[config.mk]
export PLATFORM = asap7
export DESIGN_NAME = line_hit_ctrl
export DESIGN_NICKNAME = d
export VERILOG_FILES = /design/src/rtl/line_hit_ctrl_pkg.sv /design/src/rtl/line_hit_ctrl_edge_sync.sv /design/src/rtl/line_hit_ctrl.sv
export SDC_FILE = /design/constraint.sdc
export NUM_CORES = 1
export LEC_CHECK = 0
export BUFFER_PORTS_ARGS = -buffer_cell BUFx2_ASAP7_75t_R
export CAP_MARGIN = 40
export CORE_ASPECT_RATIO = 1.1
export CORE_MARGIN = 3
export CORE_UTILIZATION = 45
export CORNER = BC
export CTS_CLUSTER_SIZE = 10
export DETAILED_ROUTE_END_ITERATION = 16
export HOLD_SLACK_MARGIN = 10.0
export PLACE_DENSITY_LB_ADDON = 0.15
export RECOVER_POWER = 50
export SETUP_SLACK_MARGIN = 50.0
export SYNTH_ARGS = -nofsm -noshare
export SYNTH_HDL_FRONTEND = slang
export SYNTH_HIERARCHICAL = 1
export SYNTH_MINIMUM_KEEP_SIZE = 0
export SYNTH_SLANG_ARGS = --single-unit
[constraint.sdc]
# times in ps, capacitances in fF
create_clock -name clk -period 310 [get_ports clk]
set_input_delay 15.5 -clock clk [delete_from_list [all_inputs] [get_ports clk]]
set_output_delay 15.5 -clock clk [all_outputs]
set_load 0.5 [all_outputs]
[src/rtl/line_hit_ctrl_pkg.sv]
// line_hit_ctrl_pkg: game-control state encoding and default tuning constants
package line_hit_ctrl_pkg;
  typedef enum logic [2:0] {IDLE, LOAD, PLAY, HIT, OVER} state_e;
  localparam int HIT_THRESH_DEF   = 4;
  localparam int OVL_W_DEF        = 8;
  localparam int FLASH_FRAMES_DEF = 15;
  localparam int FLASH_BLINKS_DEF = 3;
  localparam int LIVES_DEF        = 3;
endpackage

[src/rtl/line_hit_ctrl_edge_sync.sv]
// line_hit_ctrl_edge_sync: optional 2-FF synchroniser followed by a registered rising-edge pulse
module line_hit_ctrl_edge_sync #(
  parameter bit SYNC = 1'b1
) (
  input  logic clk,
  input  logic reset_n,
  input  logic d_i,
  output logic pulse_o
);
  logic [1:0] sync_q;
  logic       prev_q, pulse_q, d;
  assign d       = SYNC ? sync_q[1] : d_i;
  assign pulse_o = pulse_q;
  always_ff @(posedge clk or negedge reset_n) begin
    if (!reset_n) begin
      sync_q  <= '0;
      prev_q  <= 1'b0;
      pulse_q <= 1'b0;
    end else begin
      sync_q  <= {sync_q[0], d_i};
      prev_q  <= d;
      pulse_q <= d & ~prev_q;
    end
  end
endmodule

[src/rtl/line_hit_ctrl.sv]
// line_hit_ctrl: per-frame collision detection, lives/game-over tracking and line-stage control
module line_hit_ctrl
  import line_hit_ctrl_pkg::*;
#(
  parameter int HIT_THRESH   = HIT_THRESH_DEF,
  parameter int OVL_W        = OVL_W_DEF,
  parameter int FLASH_FRAMES = FLASH_FRAMES_DEF,
  parameter int FLASH_BLINKS = FLASH_BLINKS_DEF,
  parameter int LIVES        = LIVES_DEF
) (
  input  logic       clk,
  input  logic       reset_n,
  input  logic       frame,
  input  logic       start,
  input  logic       line_px,
  input  logic       cube_px,
  output logic       load_counter,
  output logic       start_machine,
  output logic       run,
  output logic       flash,
  output logic [2:0] lives,
  output logic       game_over
);
  localparam int DW = $clog2(FLASH_FRAMES + 1);
  localparam int TW = $clog2(2 * FLASH_BLINKS + 1);
  localparam logic [OVL_W-1:0] OVL_MAX = '1;

  state_e           state_q, state_d;
  logic [OVL_W-1:0] ovl_q, ovl_d, ovl_inc;
  logic [DW-1:0]    div_q, div_d;
  logic [TW-1:0]    tog_q, tog_d;
  logic [2:0]       lives_q, lives_d;
  logic             flash_q, flash_d, fe, se, hit_now, wrap;
  logic             load_q, sm_q, run_q, go_q;

  line_hit_ctrl_edge_sync #(.SYNC(1'b1)) u_frame (
    .clk(clk), .reset_n(reset_n), .d_i(frame), .pulse_o(fe)
  );
  line_hit_ctrl_edge_sync #(.SYNC(1'b0)) u_start (
    .clk(clk), .reset_n(reset_n), .d_i(start), .pulse_o(se)
  );

  assign load_counter  = load_q;
  assign start_machine = sm_q;
  assign run           = run_q;
  assign flash         = flash_q;
  assign lives         = lives_q;
  assign game_over     = go_q;

  always_comb begin
    ovl_inc = (ovl_q == OVL_MAX) ? ovl_q : ovl_q + OVL_W'(line_px & cube_px);
    hit_now = 32'(ovl_inc) >= HIT_THRESH;
    wrap    = fe && (div_q == DW'(FLASH_FRAMES - 1));
    state_d = state_q;
    ovl_d   = '0;
    div_d   = '0;
    tog_d   = '0;
    lives_d = lives_q;
    flash_d = 1'b1;
    case (state_q)
      IDLE: state_d = se ? LOAD : IDLE;
      LOAD: state_d = fe ? PLAY : LOAD;
      PLAY: begin
        ovl_d = fe ? '0 : ovl_inc;
        if (fe && hit_now && lives_q != 3'd0) begin
          lives_d = lives_q - 3'd1;
          state_d = (lives_q == 3'd1) ? OVER : HIT;
          flash_d = lives_q == 3'd1;
        end
      end
      HIT: begin
        div_d   = wrap ? '0 : div_q + DW'(fe);
        tog_d   = tog_q + TW'(wrap);
        flash_d = flash_q ^ wrap;
        // last toggle of the blink sequence hands control back to play
        if (wrap && tog_q == TW'(2 * FLASH_BLINKS - 1)) begin
          state_d = PLAY;
          tog_d   = '0;
          flash_d = 1'b1;
        end
      end
      OVER: if (se) begin
        state_d = LOAD;
        lives_d = 3'(LIVES);
      end
      default: state_d = IDLE;
    endcase
  end

  always_ff @(posedge clk or negedge reset_n) begin
    if (!reset_n) begin
      state_q <= IDLE;
      ovl_q   <= '0;
      div_q   <= '0;
      tog_q   <= '0;
      lives_q <= 3'(LIVES);
      flash_q <= 1'b1;
      load_q  <= 1'b1;
      sm_q    <= 1'b0;
      run_q   <= 1'b0;
      go_q    <= 1'b0;
    end else begin
      state_q <= state_d;
      ovl_q   <= ovl_d;
      div_q   <= div_d;
      tog_q   <= tog_d;
      lives_q <= lives_d;
      flash_q <= flash_d;
      load_q  <= (state_d == IDLE) || (state_d == LOAD);
      sm_q    <= state_d == PLAY;
      run_q   <= state_d == PLAY;
      go_q    <= state_d == OVER;
    end
  end
endmodule

[asap7_excerpts/config.mk]
# Excerpt of asap7/config.mk
# A value set with ?= is a default, which the design's own settings replace.
export DONT_USE_CELLS          = *x1p*_ASAP7* *xp*_ASAP7*
export DONT_USE_CELLS          += SDF* ICG*
export IO_PLACER_H             ?= M4
export IO_PLACER_V             ?= M5
export MIN_ROUTING_LAYER       ?= M2
export MIN_CLK_ROUTING_LAYER   ?= M4
export MAX_ROUTING_LAYER       ?= M7
[asap7_excerpts/tech.lef]
# Excerpt of asap7/lef/asap7_tech_1x_201209.lef
LAYER M1
  TYPE ROUTING ;
  DIRECTION VERTICAL ;
  PITCH 0.036 ;
  WIDTH 0.018 ;
END M1
LAYER M2
  TYPE ROUTING ;
  DIRECTION HORIZONTAL ;
  WIDTH 0.018 ;
  PITCH 0.045 0.036 ;
END M2
LAYER M3
  TYPE ROUTING ;
  DIRECTION VERTICAL ;
  PITCH 0.036 ;
  WIDTH 0.018 ;
END M3
LAYER M4
  TYPE ROUTING ;
  DIRECTION HORIZONTAL ;
  PITCH 0.048 ;
  WIDTH 0.024 ;
END M4
LAYER M5
  TYPE ROUTING ;
  DIRECTION VERTICAL ;
  PITCH 0.048 ;
  WIDTH 0.024 ;
END M5
LAYER M6
  TYPE ROUTING ;
  DIRECTION HORIZONTAL ;
  PITCH 0.064 ;
  WIDTH 0.032 ;
END M6
LAYER M7
  TYPE ROUTING ;
  DIRECTION VERTICAL ;
  PITCH 0.064 ;
  WIDTH 0.032 ;
  TYPE ROUTING ;
  DIRECTION VERTICAL ;
END M7
# Excerpt of asap7/lef/asap7sc7p5t_28_R_1x_220121a.lef
SITE asap7sc7p5t
  CLASS CORE ;
  SIZE 0.054 BY 0.270 ;
END asap7sc7p5t
[asap7_excerpts/setRC.tcl]
# Excerpt of asap7/setRC.tcl
# kohm/um and fF/um, for estimates until the routed wires are extracted.
set_layer_rc -layer M2 -resistance 4.62311E-02 -capacitance 1.84542E-01
set_layer_rc -layer M3 -resistance 3.63251E-02 -capacitance 1.53955E-01
set_layer_rc -layer M4 -resistance 2.03083E-02 -capacitance 1.89434E-01
set_layer_rc -layer M5 -resistance 1.93005E-02 -capacitance 1.71593E-01
set_layer_rc -layer M6 -resistance 1.18619E-02 -capacitance 1.76146E-01
set_layer_rc -layer M7 -resistance 1.25311E-02 -capacitance 1.47030E-01
set_wire_rc -signal -resistance 3.23151E-02 -capacitance 1.73323E-01
set_wire_rc -clock -resistance 5.13971E-02 -capacitance 1.44549E-01
[asap7_excerpts/cells.lib]
/* Parts of the Liberty data used for synthesis and timing (excerpt, values as in the source). It
   holds, for a selection of cell families, the type with the most instances after synthesis (run
   1). Some cells of the worst setup path after layout (run 1) are included. Delay tables are given
   for some arcs of that path. Where several tables fit an arc's edges, the slowest sets its delay;
   tables that set no delay on this path are left out. Units and nominal conditions, the same in
   each file, are given once. Everything else is left out. */
/* asap7/lib/NLDM/asap7sc7p5t_INVBUF_RVT_FF_nldm_220122.lib.gz */
library (asap7sc7p5t_INVBUF_RVT_FF_nldm_211120) {
  delay_model : table_lookup;
  capacitive_load_unit (1,ff);
  leakage_power_unit : "1pW";
  time_unit : "1ps";
  voltage_unit : "1V";
  input_threshold_pct_fall : 50;
  input_threshold_pct_rise : 50;
  nom_temperature : 0;
  nom_voltage : 0.77;
  output_threshold_pct_fall : 50;
  output_threshold_pct_rise : 50;
  slew_lower_threshold_pct_fall : 10;
  slew_lower_threshold_pct_rise : 10;
  slew_upper_threshold_pct_fall : 90;
  slew_upper_threshold_pct_rise : 90;
  operating_conditions (PVT_0P77V_0C) {
    process : 1;
    temperature : 0;
    voltage : 0.77;
  }
  cell (INVx1_ASAP7_75t_R) {
    area : 0.04374;
    leakage_power () {
      value : 32.6162;
    }
    pin (Y) {
      direction : output;
      function : "!A";
    }
    pin (A) {
      direction : input;
      capacitance : 0.683716;
    }
  }
}
/* asap7/lib/NLDM/asap7sc7p5t_OA_RVT_FF_nldm_211120.lib.gz */
library (asap7sc7p5t_OA_RVT_FF_nldm_211120) {
  lu_table_template (delay_template_7x7_x1) {
    variable_1 : input_net_transition;
    variable_2 : total_output_net_capacitance;
  }
  cell (OA211x2_ASAP7_75t_R) {
    area : 0.11664;
    pin (Y) {
      direction : output;
      function : "(A1 * B * C) + (A2 * B * C)";
      timing () {
        related_pin : "B";
        timing_sense : positive_unate;
        timing_type : combinational;
        when : "(A1 * A2 * C)";
        cell_fall (delay_template_7x7_x1) {
          index_1 ("5, 10, 20, 40, 80, 160, 320");
          index_2 ("1.44, 2.88, 5.76, 11.52, 23.04, 46.08, 92.16");
          values ( \
            "25.5709, 28.4498, 33.0229, 40.6906, 54.6497, 81.6411, 135.344", \
            "27.1545, 30.0301, 34.6137, 42.2793, 56.2518, 83.2508, 136.919", \
            "30.2822, 33.1619, 37.7473, 45.4664, 59.4371, 86.4662, 140.152", \
            "37.2423, 40.0897, 44.6696, 52.339, 66.1468, 93.1346, 146.809", \
            "48.6831, 51.7503, 56.5542, 64.3494, 78.3568, 105.297, 158.872", \
            "65.2794, 68.6959, 73.9071, 82.1731, 96.3258, 123.216, 176.919", \
            "90.0987, 93.9446, 99.7867, 108.586, 123.282, 150.49, 204.032" \
          );
        }
      }
    }
    pin (A1) {
      direction : input;
      capacitance : 0.541166;
    }
    pin (A2) {
      direction : input;
      capacitance : 0.570419;
    }
    pin (B) {
      direction : input;
      capacitance : 0.437017;
    }
    pin (C) {
      direction : input;
      capacitance : 0.447261;
    }
  }
  cell (OA21x2_ASAP7_75t_R) {
    area : 0.10206;
    leakage_power () {
      value : 118.393;
    }
    pin (Y) {
      direction : output;
      function : "(A1 * B) + (A2 * B)";
    }
    pin (A1) {
      direction : input;
      capacitance : 0.618357;
    }
    pin (A2) {
      direction : input;
      capacitance : 0.64849;
    }
    pin (B) {
      direction : input;
      capacitance : 0.636321;
    }
  }
}
/* asap7/lib/NLDM/asap7sc7p5t_SIMPLE_RVT_FF_nldm_211120.lib.gz */
library (asap7sc7p5t_SIMPLE_RVT_FF_nldm_250407) {
  lu_table_template (delay_template_7x7) {
    variable_1 : input_net_transition;
    variable_2 : total_output_net_capacitance;
  }
  cell (AND3x1_ASAP7_75t_R) {
    area : 0.08748;
    cell_leakage_power : 64.4823;
    leakage_power () {
      value : 64.4823;
    }
    pin (Y) {
      direction : output;
      function : "(A * B * C)";
    }
    pin (A) {
      direction : input;
      capacitance : 0.653322;
    }
    pin (B) {
      direction : input;
      capacitance : 0.612447;
    }
    pin (C) {
      direction : input;
      capacitance : 0.645417;
    }
  }
  cell (OR3x2_ASAP7_75t_R) {
    area : 0.10206;
    pin (Y) {
      direction : output;
      function : "(A) + (B) + (C)";
      timing () {
        related_pin : "C";
        timing_sense : positive_unate;
        timing_type : combinational;
        cell_fall (delay_template_7x7) {
          index_1 ("5, 10, 20, 40, 80, 160, 320");
          index_2 ("1.44, 2.88, 5.76, 11.52, 23.04, 46.08, 92.16");
          values ( \
            "24.4282, 27.352, 32.0677, 39.999, 54.1627, 81.231, 134.858", \
            "25.3237, 28.2422, 32.9567, 40.8896, 55.0685, 82.1443, 135.765", \
            "27.023, 29.9376, 34.6591, 42.5824, 56.7753, 83.8553, 137.487", \
            "29.9781, 32.9546, 37.7433, 45.7129, 59.8987, 86.976, 140.602", \
            "34.5943, 37.6557, 42.5685, 50.7063, 65.0995, 92.2696, 145.905", \
            "42.199, 45.4343, 50.6399, 58.895, 73.4605, 100.756, 154.493", \
            "55.0278, 58.5305, 64.044, 72.8799, 87.8003, 115.302, 169.005" \
          );
        }
      }
    }
    pin (A) {
      direction : input;
      capacitance : 0.654571;
    }
    pin (B) {
      direction : input;
      capacitance : 0.613134;
    }
    pin (C) {
      direction : input;
      capacitance : 0.643408;
    }
  }
}
/* asap7/lib/NLDM/asap7sc7p5t_SEQ_RVT_FF_nldm_220123.lib */
library (asap7sc7p5t_SEQ_RVT_FF_nldm_220123) {
  lu_table_template (delay_template_7x7) {
    variable_1 : input_net_transition;
    variable_2 : total_output_net_capacitance;
  }
  cell (DFFASRHQNx1_ASAP7_75t_R) {
    area : 0.37908;
    leakage_power () {
      value : 190.671;
    }
    pin (QN) {
      direction : output;
      function : "IQN";
      timing () {
        related_pin : "CLK";
        timing_sense : non_unate;
        timing_type : rising_edge;
        cell_fall (delay_template_7x7) {
          index_1 ("5, 10, 20, 40, 80, 160, 320");
          index_2 ("0.72, 1.44, 2.88, 5.76, 11.52, 23.04, 46.08");
          values ( \
            "36.5224, 40.4407, 46.7566, 56.3899, 71.9257, 99.6584, 153.253", \
            "38.0546, 41.9779, 48.2945, 57.9249, 73.4601, 101.169, 154.744", \
            "40.8568, 44.7739, 51.0991, 60.73, 76.2625, 103.966, 157.508", \
            "45.0069, 48.9207, 55.2367, 64.8754, 80.4174, 108.155, 161.747", \
            "50.5199, 54.4289, 60.7485, 70.3828, 85.9414, 113.695, 167.257", \
            "57.7569, 61.6462, 67.9493, 77.5765, 93.1119, 120.851, 174.49", \
            "66.8251, 70.6945, 76.9778, 86.5942, 102.135, 129.85, 183.41" \
          );
        }
      }
    }
    pin (CLK) {
      direction : input;
      capacitance : 0.503152;
    }
    pin (D) {
      direction : input;
      capacitance : 0.623429;
    }
    pin (RESETN) {
      direction : input;
      capacitance : 0.802909;
    }
    pin (SETN) {
      direction : input;
      capacitance : 1.16446;
    }
    ff (IQN,IQNN) {
      clear : "!SETN";
      clocked_on : "CLK";
      next_state : "!D";
      preset : "!RESETN";
    }
  }
}
======== Yosys cells after proc, flatten, opt, wreduce, memory -nomap -nowiden ========
Index checks and enable logic that the tools add are counted.
storage, ports and cells
  register bits after elaboration ......... 31
  latch bits .............................. 0
  RAM bits ................................ 0
  memory bits (read-only) ................. 0
  input bits .............................. 6
  output and inout bits ................... 8
  memories ................................ 0
operators by class
  add/sub/neg operators ................... 4
  multipliers ............................. 0
  divide/modulo/power cells ............... 0
  $lt $le $gt $ge ......................... 1
  eq/ne operators ......................... 13
  shifts and indexed selects .............. 0
  muxes and demuxes ....................... 20
  bitwise logic cells ..................... 6
  reductions and logical operators ........ 10
operators with widths
  kind                                                               number
  2-to-1 mux 3 bit                                                   8
  2-to-1 mux 8 bit                                                   3
  one-hot mux 3 bit (5 select lines)                                 1
  == test 3 x 1 -> 1 bit, second input constant                      3
  == test 3 x 2 -> 1 bit, second input constant                      3
  == test 3 bit, second input constant                               3
  adder 8 x 1 -> 8 bit                                               1
  == test 8 bit, second input constant                               1
  greater-or-equal comparator 8 x 3 -> 1 bit, second input constant  1
  2-to-1 mux 4 bit                                                   2
  zero test 3 bit                                                    2
  one-hot mux 3 bit (2 select lines)                                 1
  adder 4 x 1 -> 4 bit                                               1
  == test 4 bit, second input constant                               1
  logical AND 1 bit                                                  4
  adder 3 x 1 -> 3 bit                                               1
  AND 1 bit                                                          3
  2-to-1 mux 1 bit                                                   3
  AND reduction 3 bit                                                1
  nonzero test 3 bit                                                 1
  subtractor 3 x 1 -> 3 bit, second input constant                   1
  2-to-1 mux 2 bit                                                   1
  != test 2 x 1 -> 1 bit, second input constant                      1
  != test 2 bit, second input constant                               1
  5 further kinds                                                    6

======== Longest topological paths before layout ========
Gate-level depths: netlist (run 1).
  word-level depth ........................ 10
  depth in mapped cells ................... 7

======== Modules after synthesis ========
Netlist (run 1), hierarchy kept.
by module, submodules not included
  module                              instances  cells each  area each (um2)
  line_hit_ctrl                       1          147         20.354
  line_hit_ctrl_edge_sync at u_frame  1          9           1.866
  line_hit_ctrl_edge_sync at u_start  1          5           0.991

======== Worst setup path before layout (run 1) ========
Ideal clock, no wire load.
  path kind ............................... reg2reg
  start ................................... reg ovl_q[0]
  end ..................................... reg lives_q[1], in the netlist lives[1]
  library setup time ...................... 5.9 ps
  arrival time ............................ 191.1 ps
  path slack .............................. 112.9 ps
  cell stages (with the launch flop) ...... 6
  path buffers ............................ 0
  clock period less this slack ............ 197.1 ps
  path through ............................ DFFASRHQNx1 -> OR3x2 -> OR3x2 -> AND5x1 -> OR5x1 -> OA211x2
between the ends
  word-level cells in the longest chain between the ends .. 7
RTL lines
  item                                                   RTL line              text
  start: declaration                                     line_hit_ctrl.sv:29   logic [OVL_W-1:0] ovl_q, ovl_d, ovl_inc;
  start signal: assignment                               line_hit_ctrl.sv:104  ovl_q <= ovl_d;
  adder 8 x 1 -> 8 bit or == test 8 bit (tied branches)  line_hit_ctrl.sv:51   ovl_inc = (ovl_q == OVL_MAX) ? ovl_q : ovl_q + OVL_W'(line_px & cube_px);
  2-to-1 mux 8 bit (*)                                   line_hit_ctrl.sv:51
  greater-or-equal comparator 8 x 3 -> 1 bit (*)         line_hit_ctrl.sv:52   hit_now = 32'(ovl_inc) >= HIT_THRESH;
  logical AND 1 bit (*) (2 in series)                    line_hit_ctrl.sv:65   if (fe && hit_now && lives_q != 3'd0) begin
  != test 2 bit (no line) (*)                            -
  AND reduction 3 bit (no line) (*)                      -
  end signal: assignment                                 line_hit_ctrl.sv:96   lives_q <= 3'(LIVES);
  end signal: assignment                                 line_hit_ctrl.sv:107  lives_q <= lives_d;
  end: declaration                                       line_hit_ctrl.sv:32   logic [2:0] lives_q, lives_d;
Every way passes the cells marked *; elsewhere a longest branch is shown, timed or not.
A chain may end at the register's enable or synchronous reset.

======== Final worst setup path (run 1) ========
Same ends and word-level chain as after synthesis.

======== Use of the excerpt's cells after synthesis (run 1) ========
instances and area
  library cell      number  area of all instances (um2)
  DFFASRHQNx1       30      11.372
  INVx1             26      1.137
  AND3x1            13      1.137
  OA21x2            9       0.919
  OA211x2           2       0.233
  OR3x2             2       0.204
  other types (25)  79      8.209
  total             161     23.211

======== Worst setup path after layout (run 1), arc by arc ========
With extracted wires. A load is pins plus wire; the timer also models wire resistance, so a delay can differ from the table's value at that load.
start of the path
  path kind ............................... reg2reg
  launch clock arrival .................... 35.5 ps
arc by arc
  library cell  timing arc  edge in and out  input wire delay (ps)  input transition (ps)  fanout  output load (fF)  arc delay (ps)
  DFFASRHQNx1   CLK -> QN   rise -> fall     0.0                    19.5                   4       4.38              55.8
  OR3x2         C -> Y      fall -> fall     0.2                    35.8                   5       5.47              36.5
  OR3x2         C -> Y      fall -> fall     0.4                    21.3                   3       2.06              28.4
  AND5x1        D -> Y      fall -> fall     0.1                    12.1                   4       2.84              23.7
  OR5x1         D -> Y      fall -> fall     0.1                    17.6                   1       0.65              32.9
  OA211x2       B -> Y      fall -> fall     0.1                    10.9                   1       0.71              26.0
at the end point
  arrival time ............................ 239.7 ps
  data required time ...................... 341.6 ps
  path slack .............................. 101.9 ps

==> run_results.csv, run 1 <==
group,metric,value,unit
run_status,status,"finished clean",
place,gp_congestion,0.5215,
routing,drtIter0Drc,39,
synthesis,synth_seq_cells,30,
run,maxCapViolations,0,
clock_tree,cts_buffers,5,
layout,stdcell_area,28.08,sq um
layout,drive_gt1_share,31.80,%
worst_setup_path,end_kind,"register",
place,placed_cells,253,
layout,multiInputGateArea,10.29,sq um
synthesis,synth_largest_area_cell,"DFFASRHQNx1",
global_route,grt_pass1_vias,1534,
synthesis,synthTopCellsByCount,"DFFASRHQNx1, INVx1, AND3x1",
clock_tree,root_buffer,"BUFx2",
synthesis,ys_warn_count,34,
layout,nets,223,
timing,slew_violations,0,
synthesis,synth_top_area_share,48.99,%
timing,tns,0,ps
worst_setup_path,path_class,"register to register",
power_and_ir_drop,power.density,10900,nW/um^2
routing,drc,0,
place,port-buffer-count,13,
power_and_ir_drop,irDropWorstVdd,2.709,mV
floorplanning,rows,27,
global_route,grt_pass1_wl,705,um
layout,finalNonFillerCells,271,
layout,ff_latch_area,11.37,sq um
layout,final_core_util,56.61,%
timing,finalHoldViolCount,0,
synthesis,synth_most_common_cell,"DFFASRHQNx1",
synthesis,yosysUniqueCellTypes,31,
routing,wl_m2,145,um
timing,tightest_slew,83.79,ps
timing,max_slew_margin,73.82,%
layout,areaGrowthSynthToFinish,20.98,%
routing,vias,1563,
synthesis,avgSynthCellArea,0.1442,sq um
place,post_dp_cell_area,26.77,sq um
timing,max_freq,4.806,GHz
place,post-place-ws,106.1,ps
synthesis,synth_ff_type,"DFFASRHQNx1",
synthesis,ys_async_sr_fraction,100.0,%
timing,min_period_over_period,67.12,%
timing,fin_worst_skew,2.535,ps
worst_setup_path,cp-start-kind,"register",
clock_tree,clock_latency,36,ps
routing,route.final.wire_length,420,um
floorplanning,io_pins,14,
floorplanning,die_x,12.85,um
synthesis,synth.area.top_cells,"DFFASRHQNx1, AND3x1, INVx1, OA21x2, XNOR2x2",
clock_tree,cts_tree,"built",
timing,rsz0062_at_grt,"false",
place,dp_hpwl,314.8,um
global_route,grt_usage,3.111,%
global_route,grt.overflow.total,0,
routing,ant_nets,0,
clock_tree,htreeDepth,2,
timing,post-route-worst-setup-slack,101.9,ps
clock_tree,cts_sinks,30,
layout,diodes,0,
global_route,grt_max_degree,27,
routing,drtPass1Iterations,3,
timing,setup_viol,0,
worst_setup_path,required,342,ps
clock_tree,cts_buffer_depth,2,
routing,dr_wl_m4,35,um
worst_setup_path,cp_max_fo,5,
clock_tree,ctsResizeCount,0,
floorplanning,die_h,13.53,um
routing,vias_per_cell,5.768,
synthesis,syn_area,23.21,sq um
routing,detail_route.wl_per_cell,1.550,um
synthesis,yosysSeqAreaShare,48.99,%
floorplanning,start_util,46.80,%
clock_tree,path_clk_slew,20,ps
power_and_ir_drop,power.leakage,13.65,nW
routing,wl_m3,228,um
min_path,min_path_type,"input port to register",
synthesis,syn_inst,161,
floorplanning,core-area,49.60,sq um
worst_setup_path,cp.arrival,240,ps
timing,fin_crit,208.1,ps
layout,fill_cells,281,
floorplanning,die-area,173.8,sq um
-- cells in the final DEF (no fill, tap or decap), types with 3 or more instances in the layout --
cell	count
NAND2x1	3
TIEHIx1	30
OR3x1	7
OR4x1	5
OA21x2	9
AND3x1	13
DFFASRHQNx1	30
BUFx2	31
INVx1	26
OR2x2	3
AND2x2	8
AO21x1	9
NOR2x1	9
XNOR2x2	5
OR5x1	3
AOI21x1	3
-- worst max-delay path: stages, from the launching register on --
cell,delay [ps]
DFFASRHQNx1,56
OR3x2,36
OR3x2,28
AND5x1,24
OR5x1,33
OA211x2,26
-- repair_timing --
item / in CTS / in global routing
endpoints found under the hold margin: 29 / 0
hold buffers: 11 / 0
setup buffers: 0 / 0
-- path summary, 6_finish.rpt --
check,slack (ps),to,from,depth (start not counted)
setup / recovery,102,lives[1],ovl_q[0],5
hold / removal,12,u_frame/sync_q[0],frame,4
setup reg to reg,102,lives[1],ovl_q[0],5
hold reg to reg,32,u_frame/sync_q[1],u_frame/sync_q[0],1
max in group asynchronous,253,lives[2],reset_n,5
min in group asynchronous,20,load_counter,reset_n,5
-- metrics by stage --
step                      total power [W]  hold slack [ps]
final                           0.0003061            12.07
after global routing            0.0003190            10.18
after CTS                       0.0003090            10.65
after detailed placement        0.0002309            16.71
after global placement          0.0002300            16.64
after floorplan                 0.0002094           -10.29
-- cell families (layout without fill, tap and decap cells) --
logic type,after synthesis,in the layout,share of synthesized area (%)
other,3,30,0.5653
flip-flops,30,30,48.99
buffers and inverters,30,59,6.093
AND/OR/NAND/NOR,61,61,25.57
AO/OA/AOI/OAI,30,30,13.94
XOR/XNOR,7,7,4.837
-- state kept, by name (all words and copies together), names as in the netlist --
name and flops:
flash 1, ovl_q 8, div_q 4, tog_q 3, u_frame/sync_q 2, run 1, u_frame/pulse_o 1, game_over 1
load_counter 1, state_q 2, u_start/pulse_o 1, lives 3, u_frame/prev_q 1, u_start/prev_q 1
-- report_power, final --
part | switching (W) | internal (W) | leakage, nW
Clock | 0.0000464 | 0.0000299 | 0.304
Sequential | 0.0000127 | 0.000117 | 3.21
Combinational | 0.0000528 | 0.0000470 | 10.1
-- metal layers --
layer | part of all wire (%) | track usage [%]
M7 | 0 | 0
M3 | 54 | 6.879
M5 | 2.4 | 0.9811
M4 | 8.3 | 1.672
M2 | 35 | 5.495
M6 | 0 | 0
-- cell type report --
class	instances	share of cell area [%]
tie	30	4.673
clock buffer	7	1.817
multi-input combinational	98	36.66
timing repair buffer	24	6.231
inverter	28	4.517
sequential	30	40.50
tap	54	5.607
No activity file was read; power rests on OpenSTA's default activity.
==> inputs of run 2 (changes only) <==
clock period = 220 ps   (was 310 ps; I/O delays follow)
==> run_results.csv, run 2 (synthesized netlist as in run 1, its figures left out) <==
group,metric,value,unit
power_and_ir_drop,irDropWorstVdd,4.903,mV
timing,min_period_over_period,84.65,%
power_and_ir_drop,seq_power_share,36.8,%
floorplanning,rows,27,
clock_tree,cts_buffer_depth,2,
floorplanning,core-area,49.60,sq um
worst_setup_path,path_class,"register to register",
global_route,grt.overflow.total,0,
layout,reg_top3,"ovl_q x8, div_q x4",
clock_tree,clock_latency,36,ps
power_and_ir_drop,internal_power,0.0003293,W
global_route,grt_usage,3.254,%
run_status,status,"finished clean",
global_route,grt_pass1_vias,1665,
clock_tree,cts_tree,"built",
layout,mostFrequentLayoutCell,"BUFx2",
layout,nets,252,
worst_setup_path,path_cells,"OR3x2, OR3x2, AND5x2, BUFx6f, OA21x2, OR4x1",
timing,max_slew_margin,71.80,%
layout,largest_register,"ovl_q",
worst_setup_path,required,252,ps
timing,rsz0062_at_grt,"true",
worst_setup_path,rr_startpoint,"ovl_q[0]",
place,post_dp_cell_area,26.99,sq um
timing,slew_violations,0,
timing,post-route-worst-setup-slack,33.76,ps
routing,ant_nets,0,
run,maxCapViolations,0,
worst_setup_path,cp_common_cell,"OR3x2",
routing,detail_route.wl_per_cell,1.458,um
clock_tree,root_buffer,"BUFx2",
timing,setup_viol,0,
timing,fin_worst_skew,2.819,ps
floorplanning,die_x,12.85,um
worst_setup_path,rrSetupSlack,34,ps
power_and_ir_drop,report.power.total,0.0004944,W
power_and_ir_drop,p_clk_share,31.4,%
timing,tns,0,ps
place,port-buffer-count,13,
power_and_ir_drop,p_comb_share,31.8,%
min_path,min_path_type,"input port to asynchronous set/reset pin",
layout,finalNonFillerCells,301,
routing,drc,0,
layout,final_cell_mix,"BUFx2, DFFASRHQNx1, TIEHIx1",
layout,areaGrowthSynthToFinish,35.24,%
worst_setup_path,cp.arrival,218,ps
worst_setup_path,critical-path-slowest-cell,"DFFASRHQNx1",
floorplanning,die_h,13.53,um
layout,ff_latch_area,11.37,sq um
routing,drtPass1Iterations,3,
power_and_ir_drop,power.density,15750,nW/um^2
worst_setup_path,cp_max_fo,4,
worst_setup_path,cp-start-kind,"register",
place,post-place-ws,18.02,ps
layout,drive_gt1_share,42.51,%
routing,drtIter0Drc,29,
timing,max_freq,5.369,GHz
power_and_ir_drop,power.leakage,18.30,nW
timing,fin_crit,186.2,ps
routing,route.final.wire_length,439,um
place,gp_congestion,0.5252,
layout,diodes,0,
timing,tightest_slew,90.23,ps
layout,fill_cells,256,
place,dp_hpwl,299.3,um
power_and_ir_drop,p_switching,0.0001651,W
worst_setup_path,max_stage_delay,50,ps
timing,finalHoldViolCount,0,
routing,vias,1692,
floorplanning,start_util,46.80,%
clock_tree,htreeDepth,2,
power_and_ir_drop,p_sw_share,33.39,%
global_route,grt_pass1_wl,742,um
floorplanning,die-area,173.8,sq um
clock_tree,cts_sinks,30,
routing,vias_per_cell,5.621,
global_route,grt_max_degree,27,
worst_setup_path,crit_start,"ovl_q[0]",
clock_tree,path_clk_slew,21,ps
layout,stdcell_area,31.39,sq um
place,placed_cells,253,
layout,largest_register_ff_count,8,
worst_setup_path,end_kind,"register",
clock_tree,cts_buffers,5,
floorplanning,io_pins,14,
layout,multiInputGateArea,10.61,sq um
-- run 2: area by class of cell --
class	instances	area share [%]
Multi-Input combinational cell	98	33.81
Inverter	28	4.134
Clock buffer	8	2.694
Tie cell	30	4.180
Tap cell	54	5.016
Timing Repair Buffer	53	13.93
Sequential cell	30	36.23
-- run 2: metrics by stage --
| step | util (%) | hold slack, ps |
|---|---|---|
| 6_report | 63.29 | 14.60 |
| 5_1_grt | 63.29 | 15.07 |
| 4_1_cts | 62.29 | 14.07 |
| 3_5_place_dp | 54.41 | 12.20 |
| 3_3_place_gp | 54.41 | 12.20 |
| 2_1_floorplan | - | -14.79 |
-- run 2: worst paths after layout --
path / end / cells past startpoint
max: flash / 6
min: flash / 5
max reg2reg: flash / 6
min reg2reg: u_frame/sync_q[1] / 1
max in group asynchronous: u_start/pulse_o / 5
min in group clk: u_frame/sync_q[0] / 5
-- run 2: routing by layer --
metal / global-route usage [%] / vias up / wire (um)
M1: - / 678 / -
M7: 0 / - / 0
M2: 6.014 / 946 / 152
M4: 1.741 / 12 / 33
M3: 7.158 / 56 / 246
M6: 0 / 0 / 0
M5: 0.7708 / 0 / 7
-- run 2: power by group through the flow --
stage / clock (W) / combinational, W / sequential [W]
6_report: 0.000155 / 0.000157 / 0.000182
5_1_grt: 0.000165 / 0.000167 / 0.000183
4_1_cts: 0.000158 / 0.000150 / 0.000182
3_5_place_dp: 0 / 0.000139 / 0.000188
3_3_place_gp: 0 / 0.000138 / 0.000188
2_1_floorplan: 0 / 0.000112 / 0.000185
-- run 2: critical path: cells and delay by family (launching register included) --
kind            cells  cell delay [ps]
simple gates        4              103
flops               1               50
compound gates      1               16
buf+inv             1               13
-- run 2: timing repair --
action,CTS,global route
pin swaps,13,8
setup buffers,22,5
resized for setup,3,1
endpoints found under the hold margin,33,0
hold buffers,13,0
endpoints found under the setup margin,16,18
